[src/rtl/rcb_frl_training_detector_pkg.sv]
// Shared definitions for the FRL training detector and the transmit-side pattern generator.
package rcb_frl_training_detector_pkg;

    localparam logic [7:0] TRAIN_A = 8'hF4;
    localparam logic [7:0] TRAIN_B = 8'hC2;

    typedef enum logic [2:0] {
        S_IDLE,
        S_SEARCH,
        S_SLIP_WAIT,
        S_LOCKED,
        S_FAIL
    } state_t;

endpackage

[src/rtl/rcb_frl_training_detector_if.sv]
// Receive-byte input and alignment status/control bundle of the training detector.
interface rcb_frl_training_detector_if;

    logic       EN;
    logic [7:0] DATA_IN;
    logic       BITSLIP;
    logic       LOCKED;
    logic       FAIL;
    logic [3:0] SLIP_CNT;

    modport master (output EN, DATA_IN, input BITSLIP, LOCKED, FAIL, SLIP_CNT);
    modport slave  (input EN, DATA_IN, output BITSLIP, LOCKED, FAIL, SLIP_CNT);

endinterface

[src/rtl/rcb_frl_train_match.sv]
// Classifies each received byte against the strictly alternating F4/C2 training pattern.
module rcb_frl_train_match
    import rcb_frl_training_detector_pkg::*;
(
    input  logic       CLK,
    input  logic       RST,
    input  logic       restart,
    input  logic       sample,
    input  logic [7:0] data,
    output logic       match
);

    logic [7:0] prev;
    logic       prev_valid;

    always_ff @(posedge CLK) begin
        if (RST) begin
            prev       <= 8'h00;
            prev_valid <= 1'b0;
        end else begin
            prev <= data;
            if (restart)
                prev_valid <= 1'b0;
            else if (sample)
                prev_valid <= 1'b1;
        end
    end

    // Two identical training bytes in a row mean the word boundary is wrong.
    assign match = ((data == TRAIN_A) || (data == TRAIN_B)) &&
                   (!prev_valid || (data != prev));

endmodule

[src/rtl/rcb_frl_training_detector.sv]
// Word-alignment FSM: hunts for the training pattern with bitslips, then tracks lock.
module rcb_frl_training_detector
    import rcb_frl_training_detector_pkg::*;
#(
    parameter int LOCK_COUNT = 16,
    parameter int LOSS_COUNT = 4,
    parameter int SLIP_WAIT  = 4,
    parameter int MAX_SLIPS  = 8
)(
    input logic                        CLK,
    input logic                        RST,
    rcb_frl_training_detector_if.slave bus
);

    localparam int MATCH_W = $clog2(LOCK_COUNT + 1);
    localparam int MISS_W  = $clog2(LOSS_COUNT + 1);
    localparam int WAIT_W  = $clog2(SLIP_WAIT + 1);

    localparam logic [MATCH_W-1:0] MATCH_SAT  = MATCH_W'(LOCK_COUNT);
    localparam logic [MATCH_W-1:0] MATCH_LAST = MATCH_W'(LOCK_COUNT - 1);
    localparam logic [MISS_W-1:0]  MISS_SAT   = MISS_W'(LOSS_COUNT);
    localparam logic [MISS_W-1:0]  MISS_LAST  = MISS_W'(LOSS_COUNT - 1);
    localparam logic [WAIT_W-1:0]  WAIT_LAST  = WAIT_W'(SLIP_WAIT);
    localparam logic [3:0]         SLIP_SAT   = 4'(MAX_SLIPS);

    state_t             state, state_next;
    logic               slip_req;
    logic               match;
    logic [MATCH_W-1:0] match_cnt;
    logic [MISS_W-1:0]  miss_cnt;
    logic [WAIT_W-1:0]  wait_cnt;
    logic [3:0]         slip_cnt;
    logic               bitslip_q, locked_q, fail_q;

    rcb_frl_train_match u_match (
        .CLK     (CLK),
        .RST     (RST),
        .restart ((state_next == S_SEARCH) && (state != S_SEARCH)),
        .sample  ((state == S_SEARCH) || (state == S_LOCKED)),
        .data    (bus.DATA_IN),
        .match   (match)
    );

    always_comb begin
        state_next = state;
        slip_req   = 1'b0;
        case (state)
            S_IDLE:
                if (bus.EN) state_next = S_SEARCH;
            S_SEARCH:
                if (match) begin
                    if (match_cnt == MATCH_LAST) state_next = S_LOCKED;
                end else if (slip_cnt != SLIP_SAT) begin
                    slip_req   = 1'b1;
                    state_next = S_SLIP_WAIT;
                end else begin
                    state_next = S_FAIL;
                end
            S_SLIP_WAIT:
                if (wait_cnt == WAIT_LAST) state_next = S_SEARCH;
            S_LOCKED:
                if (!match && (miss_cnt == MISS_LAST)) state_next = S_SEARCH;
            S_FAIL:
                state_next = S_FAIL;
            default:
                state_next = S_IDLE;
        endcase
        if (!bus.EN) begin
            state_next = S_IDLE;
            slip_req   = 1'b0;
        end
    end

    always_ff @(posedge CLK) begin
        if (RST) begin
            state     <= S_IDLE;
            match_cnt <= '0;
            miss_cnt  <= '0;
            wait_cnt  <= '0;
            slip_cnt  <= '0;
            bitslip_q <= 1'b0;
            locked_q  <= 1'b0;
            fail_q    <= 1'b0;
        end else begin
            state     <= state_next;
            bitslip_q <= slip_req;
            locked_q  <= (state_next == S_LOCKED);
            fail_q    <= (state_next == S_FAIL);
            // The bitslip cycle itself is not part of the settle window, hence SLIP_WAIT+1 cycles.
            wait_cnt  <= ((state == S_SLIP_WAIT) && (wait_cnt != WAIT_LAST)) ?
                         wait_cnt + WAIT_W'(1) : '0;
            if (state_next == S_IDLE) begin
                match_cnt <= '0;
                miss_cnt  <= '0;
                slip_cnt  <= '0;
            end else begin
                case (state)
                    S_SEARCH:
                        if (match) begin
                            if (match_cnt != MATCH_SAT) match_cnt <= match_cnt + MATCH_W'(1);
                        end else if (slip_req) begin
                            match_cnt <= '0;
                            slip_cnt  <= slip_cnt + 4'd1;
                        end
                    S_LOCKED:
                        if (match) begin
                            miss_cnt <= '0;
                        end else if (state_next == S_SEARCH) begin
                            miss_cnt  <= '0;
                            match_cnt <= '0;
                            slip_cnt  <= '0;
                        end else if (miss_cnt != MISS_SAT) begin
                            miss_cnt <= miss_cnt + MISS_W'(1);
                        end
                    default: ;
                endcase
            end
        end
    end

    assign bus.BITSLIP  = bitslip_q;
    assign bus.LOCKED   = locked_q;
    assign bus.FAIL     = fail_q;
    assign bus.SLIP_CNT = slip_cnt;

endmodule

[src/flat_wrapper.sv]
// flat-port wrapper written by rule: the top's interface ports become plain ports
module rcb_frl_training_detector_flat import rcb_frl_training_detector_pkg::*;
#(
    parameter int LOCK_COUNT = 16,
    parameter int LOSS_COUNT = 4,
    parameter int SLIP_WAIT  = 4,
    parameter int MAX_SLIPS  = 8
)
  (CLK, RST, bus_EN, bus_DATA_IN, bus_BITSLIP, bus_LOCKED, bus_FAIL, bus_SLIP_CNT);
  rcb_frl_training_detector_if bus_i ();
  input logic CLK;
  input logic RST;
  input wire logic [$bits(bus_i.EN)-1:0] bus_EN;
  input wire logic [$bits(bus_i.DATA_IN)-1:0] bus_DATA_IN;
  output wire logic [$bits(bus_i.BITSLIP)-1:0] bus_BITSLIP;
  output wire logic [$bits(bus_i.LOCKED)-1:0] bus_LOCKED;
  output wire logic [$bits(bus_i.FAIL)-1:0] bus_FAIL;
  output wire logic [$bits(bus_i.SLIP_CNT)-1:0] bus_SLIP_CNT;
  assign bus_i.EN = bus_EN;
  assign bus_i.DATA_IN = bus_DATA_IN;
  assign bus_BITSLIP = bus_i.BITSLIP;
  assign bus_LOCKED = bus_i.LOCKED;
  assign bus_FAIL = bus_i.FAIL;
  assign bus_SLIP_CNT = bus_i.SLIP_CNT;
  rcb_frl_training_detector #(.LOCK_COUNT(LOCK_COUNT), .LOSS_COUNT(LOSS_COUNT), .SLIP_WAIT(SLIP_WAIT), .MAX_SLIPS(MAX_SLIPS)) u_core (.CLK(CLK), .RST(RST), .bus(bus_i));
endmodule
[config.mk]
export PLATFORM = asap7
export DESIGN_NAME = rcb_frl_training_detector_flat
export DESIGN_NICKNAME = d
export VERILOG_FILES = /design/src/rtl/rcb_frl_training_detector_pkg.sv /design/src/rtl/rcb_frl_training_detector_if.sv /design/src/rtl/rcb_frl_train_match.sv /design/src/rtl/rcb_frl_training_detector.sv /design/src/flat_wrapper.sv
export SDC_FILE = /design/constraint.sdc
export NUM_CORES = 1
export LEC_CHECK = 0
export ABC_AREA = 1
export BUFFER_PORTS_ARGS = -buffer_cell BUFx2_ASAP7_75t_R
export CORE_ASPECT_RATIO = 1.2
export CORE_MARGIN = 1
export CORE_UTILIZATION = 50
export CORNER = TC
export DETAILED_ROUTE_END_ITERATION = 6
export PLACE_DENSITY = 0.71
export SKIP_CTS_REPAIR_TIMING = 1
export SLEW_MARGIN = 40
export SYNTH_ARGS = -nofsm -noshare
export SYNTH_HDL_FRONTEND = slang
export SYNTH_SLANG_ARGS = --single-unit
[constraint.sdc]
# times in ps, capacitances in fF
create_clock -name CLK -period 695 [get_ports CLK]
set_input_delay 34.75 -clock CLK [delete_from_list [all_inputs] [get_ports CLK]]
set_output_delay 34.75 -clock CLK [all_outputs]
set_load 1 [all_outputs]
# [Word level (Yosys, flattened, before mapping)]
# Index checks and enable logic that the tools add are counted.
[word_totals] regBits=30 in_bits=11
[classes] n_bitwise=1 n_mux=25 n_reduce_logical=19 add_sub_neg=4 eq_ne=24
[op_table] op="2-to-1 mux 3 bit" n=9
[op_table] op="2-to-1 mux 5 bit" n=5
[op_table] op="== test 8 bit, second input constant" n=2
[op_table] op="2-to-1 mux 4 bit" n=4
[op_table] op="case mux 3 bit (5 select lines)" n=1
[op_table] op="== test 3 x 2 -> 1 bit, second input constant" n=4
[op_table] op="case mux 5 bit (2 select lines)" n=1
[op_table] op="AND reduction 5 bit" n=2
[op_table] op="== test 3 bit, second input constant" n=3
[op_table] op="inequality test 3 bit, second input constant" n=3
[op_table] op="inequality test 8 bit" n=1
[op_table] op="case mux 4 bit (2 select lines)" n=1
[op_table] op="adder 3 x 1 -> 3 bit, second input constant" n=2
[op_table] op="== test 3 x 1 -> 1 bit, second input constant" n=2
[op_table] op="zero test 3 bit" n=2
[op_table] op="inequality test 3 x 1 -> 1 bit, second input constant" n=2
[op_table] op="OR reduction 2 bit" n=3
[op_table] op="adder 5 x 1 -> 5 bit, second input constant" n=1
[op_table] op="== test 5 x 4 -> 1 bit, second input constant" n=1
[op_table] op="inequality test 5 bit, second input constant" n=1
[op_table] op="adder 4 x 1 -> 4 bit, second input constant" n=1
[op_table] op="logical AND 1 bit" n=4
[op_table] op="2-to-1 mux 1 bit" n=4
[op_table] op="inequality test 2 x 1 -> 1 bit, second input constant" n=2
[op_table] op="other kinds (8)" n=12

# [Longest topological paths before layout]
# Gate-level depths: netlist of run 1.
[depth] ltp_word=12 depth_mapped=12 mapped_depth_nobuf=12

# [By module]
# Synthesis of run 1 repeated with hierarchy kept, for this count alone.
[unflattened] cells_unflattened=237 hier_area_um2=28.679
[by_module_without_submodules] mod="rcb_frl_training_detector" area_per_inst_um2=21.418 seq_area_each_um2=5.832 instances=1 cells_per_inst=180
[by_module_without_submodules] mod="rcb_frl_train_match" area_per_inst_um2=7.261 seq_area_each_um2=2.624 instances=1 cells_per_inst=57

# [Worst setup path after synthesis of run 1]
# No wires, ideal clock.
[synth_path] path_type="register -> register" from="register u_core.u_match.prev[1]" to="register u_core.match_cnt[0]" path_slack_ps=372.8 required_time_ps=673.5 n_path_buf=0 arrival_time_ps=300.7 stages_incl_launch_ff=12 synth_period_minus_slack_ps=322.2 cell_sequence="DFFHQNx1 > XNOR2x1 > NOR2x1 > NAND2x1 > NOR2x1 > AOI21x1 > NAND2x2 > AOI21x1 > NAND3x2 > AOI21x1 > NAND2x1 > AOI21x1"
[synth_via] elab_chain_len=11 elab_cells_between_ends=22
[synth_rtl] element="start, declared" line_no="rcb_frl_train_match.sv:13" text="logic [7:0] prev;"
[synth_rtl] element="start signal, assigned" line_no="rcb_frl_train_match.sv:21" text="prev <= data;"
[synth_rtl] element="inequality test 8 bit (*)" line_no="rcb_frl_train_match.sv:31" text="(!prev_valid || (data != prev));"
[synth_rtl] element="logical OR 1 bit (*)" line_no="rcb_frl_train_match.sv:31"
[synth_rtl] element="logical AND 1 bit (*)" line_no="rcb_frl_train_match.sv:30" text="assign match = ((data == TRAIN_A) || (data == TRAIN_B)) &&"
[synth_rtl] element="zero test 1 bit" line_no="rcb_frl_training_detector.sv:62" text="if (!match && (miss_cnt == MISS_LAST)) state_next = S_SEARCH;"
[synth_rtl] element="logical AND 1 bit" line_no="rcb_frl_training_detector.sv:62"
[synth_rtl] element="2-to-1 mux 3 bit" line_no="rcb_frl_training_detector.sv:62"
[synth_rtl] element="case mux 3 bit (5 select lines)" line_no="rcb_frl_training_detector.sv:47" text="case (state)"
[synth_rtl] element="2-to-1 mux 3 bit" line_no="rcb_frl_training_detector.sv:68" text="if (!bus.EN) begin"
[synth_rtl] element="== test 3 x 1 -> 1 bit" line_no="rcb_frl_training_detector.sv:108" text="end else if (state_next == S_SEARCH) begin"
[synth_rtl] element="inequality test 2 x 1 -> 1 bit (no line)"
[synth_rtl] element="AND reduction 5 bit (no line)"
[synth_rtl] element="end signal, assigned" line_no="rcb_frl_training_detector.sv:100" text="if (match_cnt != MATCH_SAT) match_cnt <= match_cnt + MATCH_W'(1);"
[synth_rtl] element="end, declared" line_no="rcb_frl_training_detector.sv:29" text="logic [MATCH_W-1:0] match_cnt;"
# Mark *: on every way between the ends. The rest lies on a longest branch, timed or not.
# A chain may end at the register's enable or synchronous reset.

# [Worst setup path after layout of run 1]
[layout_path] from="register u_core.u_match.prev[1]" to="register u_core.match_cnt[2]"
# Same word-level chain as after synthesis.

==> run_results.csv, run 1 <==
group,metric,value,unit
outcome,status,"complete, no violations",
cts,clk_latency,50,ps
sta,rsz0062_at_grt,"false",
critical_path,criticalPathCategory,"flip-flop to flip-flop",
global_routing,grt_max_degree,13,
critical_path,start_kind,"flip-flop",
sta,finalSetupViolCount,0,
floorplan,die_w,8.70,um
cts,cts_htree_levels,2,
cells_and_area,area.growth.synth_to_final,11.6,%
sta,final.period_utilization,51.5,%
min_path,min_path_type,"input pin to flip-flop",
power_and_ir_drop,p_leak,24.2,nW
cells_and_area,regArea,8.46,um2
sta,fin_setup_tns,0,ps
logic_synthesis,netlist_area,26.9,um2
logic_synthesis,ys_ff_latch,29,
sta,setup_ws,337,ps
cts,clk_pin_slew_worst_paths,28,ps
drt,drtIter0Drc,32,
logic_synthesis,syn-num-nets,234,
placement,portBuffers,17,
drt,vias_per_cell,5.89,
global_routing,grt_pass1_wl,723,um
floorplan,start_util,51.8,%
drt,wl_m2,155,um
cells_and_area,fin_nets,254,
cts,cts_tree,"built",
power_and_ir_drop,p_total,0.0000945,W
cells_and_area,mostFrequentLayoutCell,"INVx1",
logic_synthesis,synth_cells,223,
floorplan,ioPinCount,18,
floorplan,die-area,87.3,um2
sta,tightest_slew,145,ps
sta,maxSlewViolCount,0,
power_and_ir_drop,vdd_ir_drop_max,0.750,mV
drt,wl_m4,26,um
logic_synthesis,synth_cell_types,27,
cells_and_area,antenna_cells,0,
cts,cts-root-buf,"BUFx2",
logic_synthesis,yosysSeqAreaShare,31.4,%
placement,hpwl,345,um
drt,vias,1773,
critical_path,path_cells,"XNOR2x1, NOR2x1, NAND2x1, NOR2x1, AOI21x1, NAND2x2, OAI21x1, NOR2x1, AOI21x1, OAI21x1, AOI21x1",
logic_synthesis,synth_area_per_cell,0.121,um2
critical_path,cp_max_fo,10,
cells_and_area,fillers,310,
drt,wl_m3,222,um
cts,cts_buffer_depth,2,
run,cap_viol_max_count,0,
logic_synthesis,yosys_warnings,1,
global_routing,grt.overflow.total,0,
critical_path,cp_data_arrival_time,392,ps
drt,totalWireLength,419,um
sta,finalCriticalPeriod,358,ps
critical_path,cp_num_buf_inv,0,
cts,cts_sinks,29,
sta,finalClockSkew,4.45,ps
placement,post-place-ws,336,ps
critical_path,max_stage_delay,65,ps
drt,antenna_left,0,
drt,wl_per_cell,1.39,um
floorplan,die_y,10.0,um
sta,hold_viol_final,0,
cells_and_area,multi_input_area,16.5,um2
drt,remaining_drc_errors,0,
sta,slew_headroom,54.7,%
placement,gp_congestion,0.511,
critical_path,required,729,ps
critical_path,crit_slowest_cell,"DFFHQNx1",
global_routing,grt_pass1_vias,1756,
sta,max_freq,2.79,GHz
floorplan,core,52.0,um2
floorplan,rows,29,
cells_and_area,drive_gt1_share,22.2,%
power_and_ir_drop,cellPowerDensity,3140,mW/mm2
critical_path,end_kind,"flip-flop",
drt,dr.pass1.iters,2,
cells_and_area,final_cell_mix,"INVx1, DFFHQNx1, NOR2x1",
critical_path,path_delay_family,"compound AO/OA/AOI/OAI gates",
cts,cts_made_buffers,5,
global_routing,track_usage,6.52,%
per-stage QoR:
step           util [%]  hold WS (ps)  std cells  cell area (um2)
6_report           57.8          6.16        301             30.0
3_3_place_gp       56.7          63.8        294             29.5
3_5_place_dp       56.7          63.7        294             29.5
5_1_grt            57.8          4.43        301             30.0
4_1_cts            57.8          5.63        301             30.0
2_1_floorplan         -          37.3        223             26.9
cell usage after synthesis (all sizes together):
library cell	instances	area share, %
AND2	10	3.2
OR4	1	0.38
AO21	9	2.9
INV	37	6.1
OA21	2	0.76
XNOR2	9	5.5
DFFHQN	29	31
OR2	1	0.32
AO32	1	0.43
AND4	1	0.38
AOI22	2	1.1
AND3	12	3.9
NOR2	27	8.8
NOR3	4	2.4
OR3	2	0.65
NAND3	2	1.7
OA211	2	0.87
BUF	4	1.4
XOR2	5	3.0
AOI21	21	9.1
OAI21	16	6.9
NAND2	26	8.9
state kept, by name, indices dropped and copies added, names as in the netlist, 2 cells and up:
| name | count |
|---|---|
| u_core.wait_cnt | 3 |
| u_core.bus.SLIP_CNT | 4 |
| u_core.match_cnt | 5 |
| u_core.miss_cnt | 3 |
| u_core.u_match.prev | 8 |
| u_core.state | 2 |
per-layer routing:
| metal | part of all wire (%) | vias to the layer above | global-route usage [%] |
|---|---|---|---|
| M1 | - | 742 | - |
| M2 | 37 | 948 | 12.7 |
| M3 | 53 | 69 | 14.1 |
| M4 | 6.2 | 14 | 1.87 |
| M5 | 3.6 | 0 | 2.88 |
| M6 | 0 | 0 | 0 |
| M7 | 0 | - | 0 |
cell type report:
| cell class | count | area share, % |
|---|---|---|
| flip-flops and latches | 29 | 28.1 |
| clock buffers | 7 | 1.84 |
| multi-input cells | 153 | 54.8 |
| inverters | 37 | 5.43 |
| repair buffers | 17 | 4.12 |
| well taps | 58 | 5.63 |
power breakdown:
part | internal (W) | switching (W) | total [W]
sequential | 0.0000501 | 0.000000942 | 0.0000511
clock | 0.0000113 | 0.0000162 | 0.0000275
combinational | 0.00000651 | 0.00000936 | 0.0000159
path summary, 6_finish.rpt:
check | depth (start not counted) | endpoint | startpoint | slack, ps
worst max-delay path | 11 | u_core.match_cnt[2] | u_core.u_match.prev[1] | 337
worst min-delay path | 2 | u_core.bus.FAIL | bus_EN | 6
worst max register to register | 11 | u_core.match_cnt[2] | u_core.u_match.prev[1] | 337
worst min register to register | 1 | u_core.wait_cnt[0] | u_core.wait_cnt[0] | 65
cell families (layout without fill, tap and decap cells):
family / after synthesis / count (layout) / synth area share (%)
buffers and inverters: 41 / 61 / 7.42
AOI/OAI and AO/OA: 53 / 53 / 22.1
and+or+nand+nor: 86 / 86 / 30.6
DFF: 29 / 29 / 31.4
xor gates and xnor gates: 14 / 14 / 8.50
Power figures use the tool's default switching activity.
==> run 2: changes to the inputs <==
Settings changed: PLACE_DENSITY 0.71 to 0.73.
Clock period 695 ps to 300 ps, I/O delays scaled along.
==> run 2 against run 1 <==
The run now ends with setup timing unresolved. Sequential power rose by 130%. Register-to-register slack got worse by 350 ps. Hold slack got worse by 4.9 ps. Clock power rose to 4.4 times the previous value. Critical path depth did not move. Critical path type unchanged. Critical endpoint is now u_core.match_cnt[1]. Highest routed layer unchanged.
==> run_results.csv, run 2 (same netlist as run 1, synthesis figures left out) <==
group,metric,value,unit
critical_path,cp_max_fo,5,
sta,finalClockSkew,4.39,ps
floorplan,die-area,87.3,um2
power_and_ir_drop,vdd_ir_drop_max,2.83,mV
global_routing,grt_max_degree,13,
floorplan,ioPinCount,18,
cells_and_area,fin_nets,293,
cells_and_area,largest_reg_flops,8,
global_routing,track_usage,6.64,%
cells_and_area,regMostFlops,"u_core.u_match.prev",
min_path,min_path_type,"input pin to flip-flop",
cts,clk_pin_slew_worst_paths,31,ps
power_and_ir_drop,p_leak,30.9,nW
critical_path,criticalPathCategory,"flip-flop to flip-flop",
critical_path,start_kind,"flip-flop",
critical_path,cp_num_buf_inv,0,
critical_path,max_stage_delay,62,ps
floorplan,rows,29,
sta,final.period_utilization,104,%
cts,cts_buffer_depth,2,
critical_path,required,337,ps
drt,vias,1933,
global_routing,grt.overflow.total,0,
cells_and_area,mostFrequentLayoutCell,"BUFx2",
sta,finalCriticalPeriod,313,ps
critical_path,cp_data_arrival_time,350,ps
floorplan,die_w,8.70,um
critical_path,path_common_cell,"AOI21x1",
cts,clk_latency,51,ps
cells_and_area,regArea,8.46,um2
cells_and_area,drive_gt1_share,33.9,%
critical_path,path_delay_family,"compound AO/OA/AOI/OAI gates",
drt,vias_per_cell,5.67,
cells_and_area,multi_input_area,16.5,um2
cts,cts_made_buffers,5,
drt,totalWireLength,449,um
floorplan,die_y,10.0,um
drt,drtIter0Drc,8,
floorplan,start_util,51.8,%
critical_path,crit_slowest_cell,"DFFHQNx1",
placement,portBuffers,17,
drt,dr.pass1.iters,2,
drt,top_layer,"M5",
sta,hold_viol_final,0,
drt,wl_m2,169,um
global_routing,grt_pass1_wl,743,um
critical_path,end_kind,"flip-flop",
sta,tightest_slew,79.9,ps
drt,wl_m4,29,um
cts,cts_htree_levels,2,
sta,maxSlewViolCount,0,
sta,setup_ws,-13.4,ps
global_routing,grt_pass1_vias,1800,
cells_and_area,final_cell_mix,"BUFx2, INVx1, DFFHQNx1",
drt,wl_m3,239,um
drt,antenna_left,0,
cells_and_area,area.growth.synth_to_final,26.8,%
critical_path,path_cells,"XNOR2x2, NOR2x1, NAND2x1, NOR2x1, AOI21x1, NAND2x2, AOI21x1, NAND3x2, AOI21x1, NAND2x1, AOI21x1",
drt,remaining_drc_errors,0,
sta,finalSetupViolCount,12,
sta,fin_setup_tns,-123,ps
cells_and_area,antenna_cells,0,
cells_and_area,fillers,275,
run,cap_viol_max_count,0,
sta,slew_headroom,75.0,%
drt,wl_per_cell,1.32,um
outcome,violations,"setup timing",
power_and_ir_drop,cellPowerDensity,8360,mW/mm2
placement,hpwl,351,um
sta,max_freq,3.19,GHz
cts,cts-root-buf,"BUFx2",
placement,gp_congestion,0.520,
placement,post-place-ws,-15.8,ps
outcome,status,"complete, but fails checks",
cts,cts_sinks,29,
floorplan,core,52.0,um2
cts,cts_tree,"built",
sta,rsz0062_at_grt,"true",
## run 2: changes by cell type in the layout (fill, tap and decap cells not counted), moves of 2 or more
cell | before | now
BUFx3 | 0 | 21
BUFx2 | 23 | 37
BUFx6f | 0 | 3
BUFx10 | 0 | 2
## run 2: where the power goes
part / switching, W / leakage, nW / internal (W)
Combinational: 0.0000245 / 22.8 / 0.0000228
Clock: 0.0000427 / 1.67 / 0.0000777
Sequential: 0.00000186 / 6.43 / 0.000116
## run 2: worst reg2reg max path, delay by kind of cell (launching register included)
kind	cells	stage delay (ps)
xor+xnor	1	34
simple gates	6	95
flops	1	62
compound gates	4	110
## run 2: metrics by stage
| step | util (%) | cells | area [um2] | power [W] | hold slack, ps |
|---|---|---|---|---|---|
| after floorplan | - | 223 | 27.0 | 0.000153 | 17.6 |
| after global placement | 60.8 | 316 | 31.6 | 0.000165 | 43.9 |
| after detailed placement | 60.8 | 316 | 31.6 | 0.000165 | 44.4 |
| after CTS | 63.1 | 324 | 32.8 | 0.000282 | -16.8 |
| after global routing | 65.7 | 341 | 34.1 | 0.000292 | -0.104 |
| final | 65.7 | 341 | 34.1 | 0.000286 | 1.28 |
## run 2: worst paths after layout
| path | slack (ps) | cells after the start | end | from |
|---|---|---|---|---|
| setup / recovery | -13 | 11 | u_core.match_cnt[1] | u_core.u_match.prev[5] |
| hold / removal | 1 | 3 | u_core.u_match.prev[0] | bus_DATA_IN[0] |
| hold reg to reg | 65 | 1 | u_core.wait_cnt[0] | u_core.wait_cnt[0] |
| setup reg to reg | -13 | 11 | u_core.match_cnt[1] | u_core.u_match.prev[5] |
## run 2: cell type report
type / count / area share, %
clock buffer: 8 / 3.54
inverter: 37 / 4.82
multi-input combinational: 153 / 48.4
sequential: 29 / 24.8
tap: 58 / 4.95
timing repair buffer: 56 / 13.5
## run 2: routing by layer
layer	up-vias	track usage, %
M7	-	0
M6	0	0
M5	0	2.23
M4	11	2.15
M3	68	14.4
M2	1033	13.2
M1	821	-
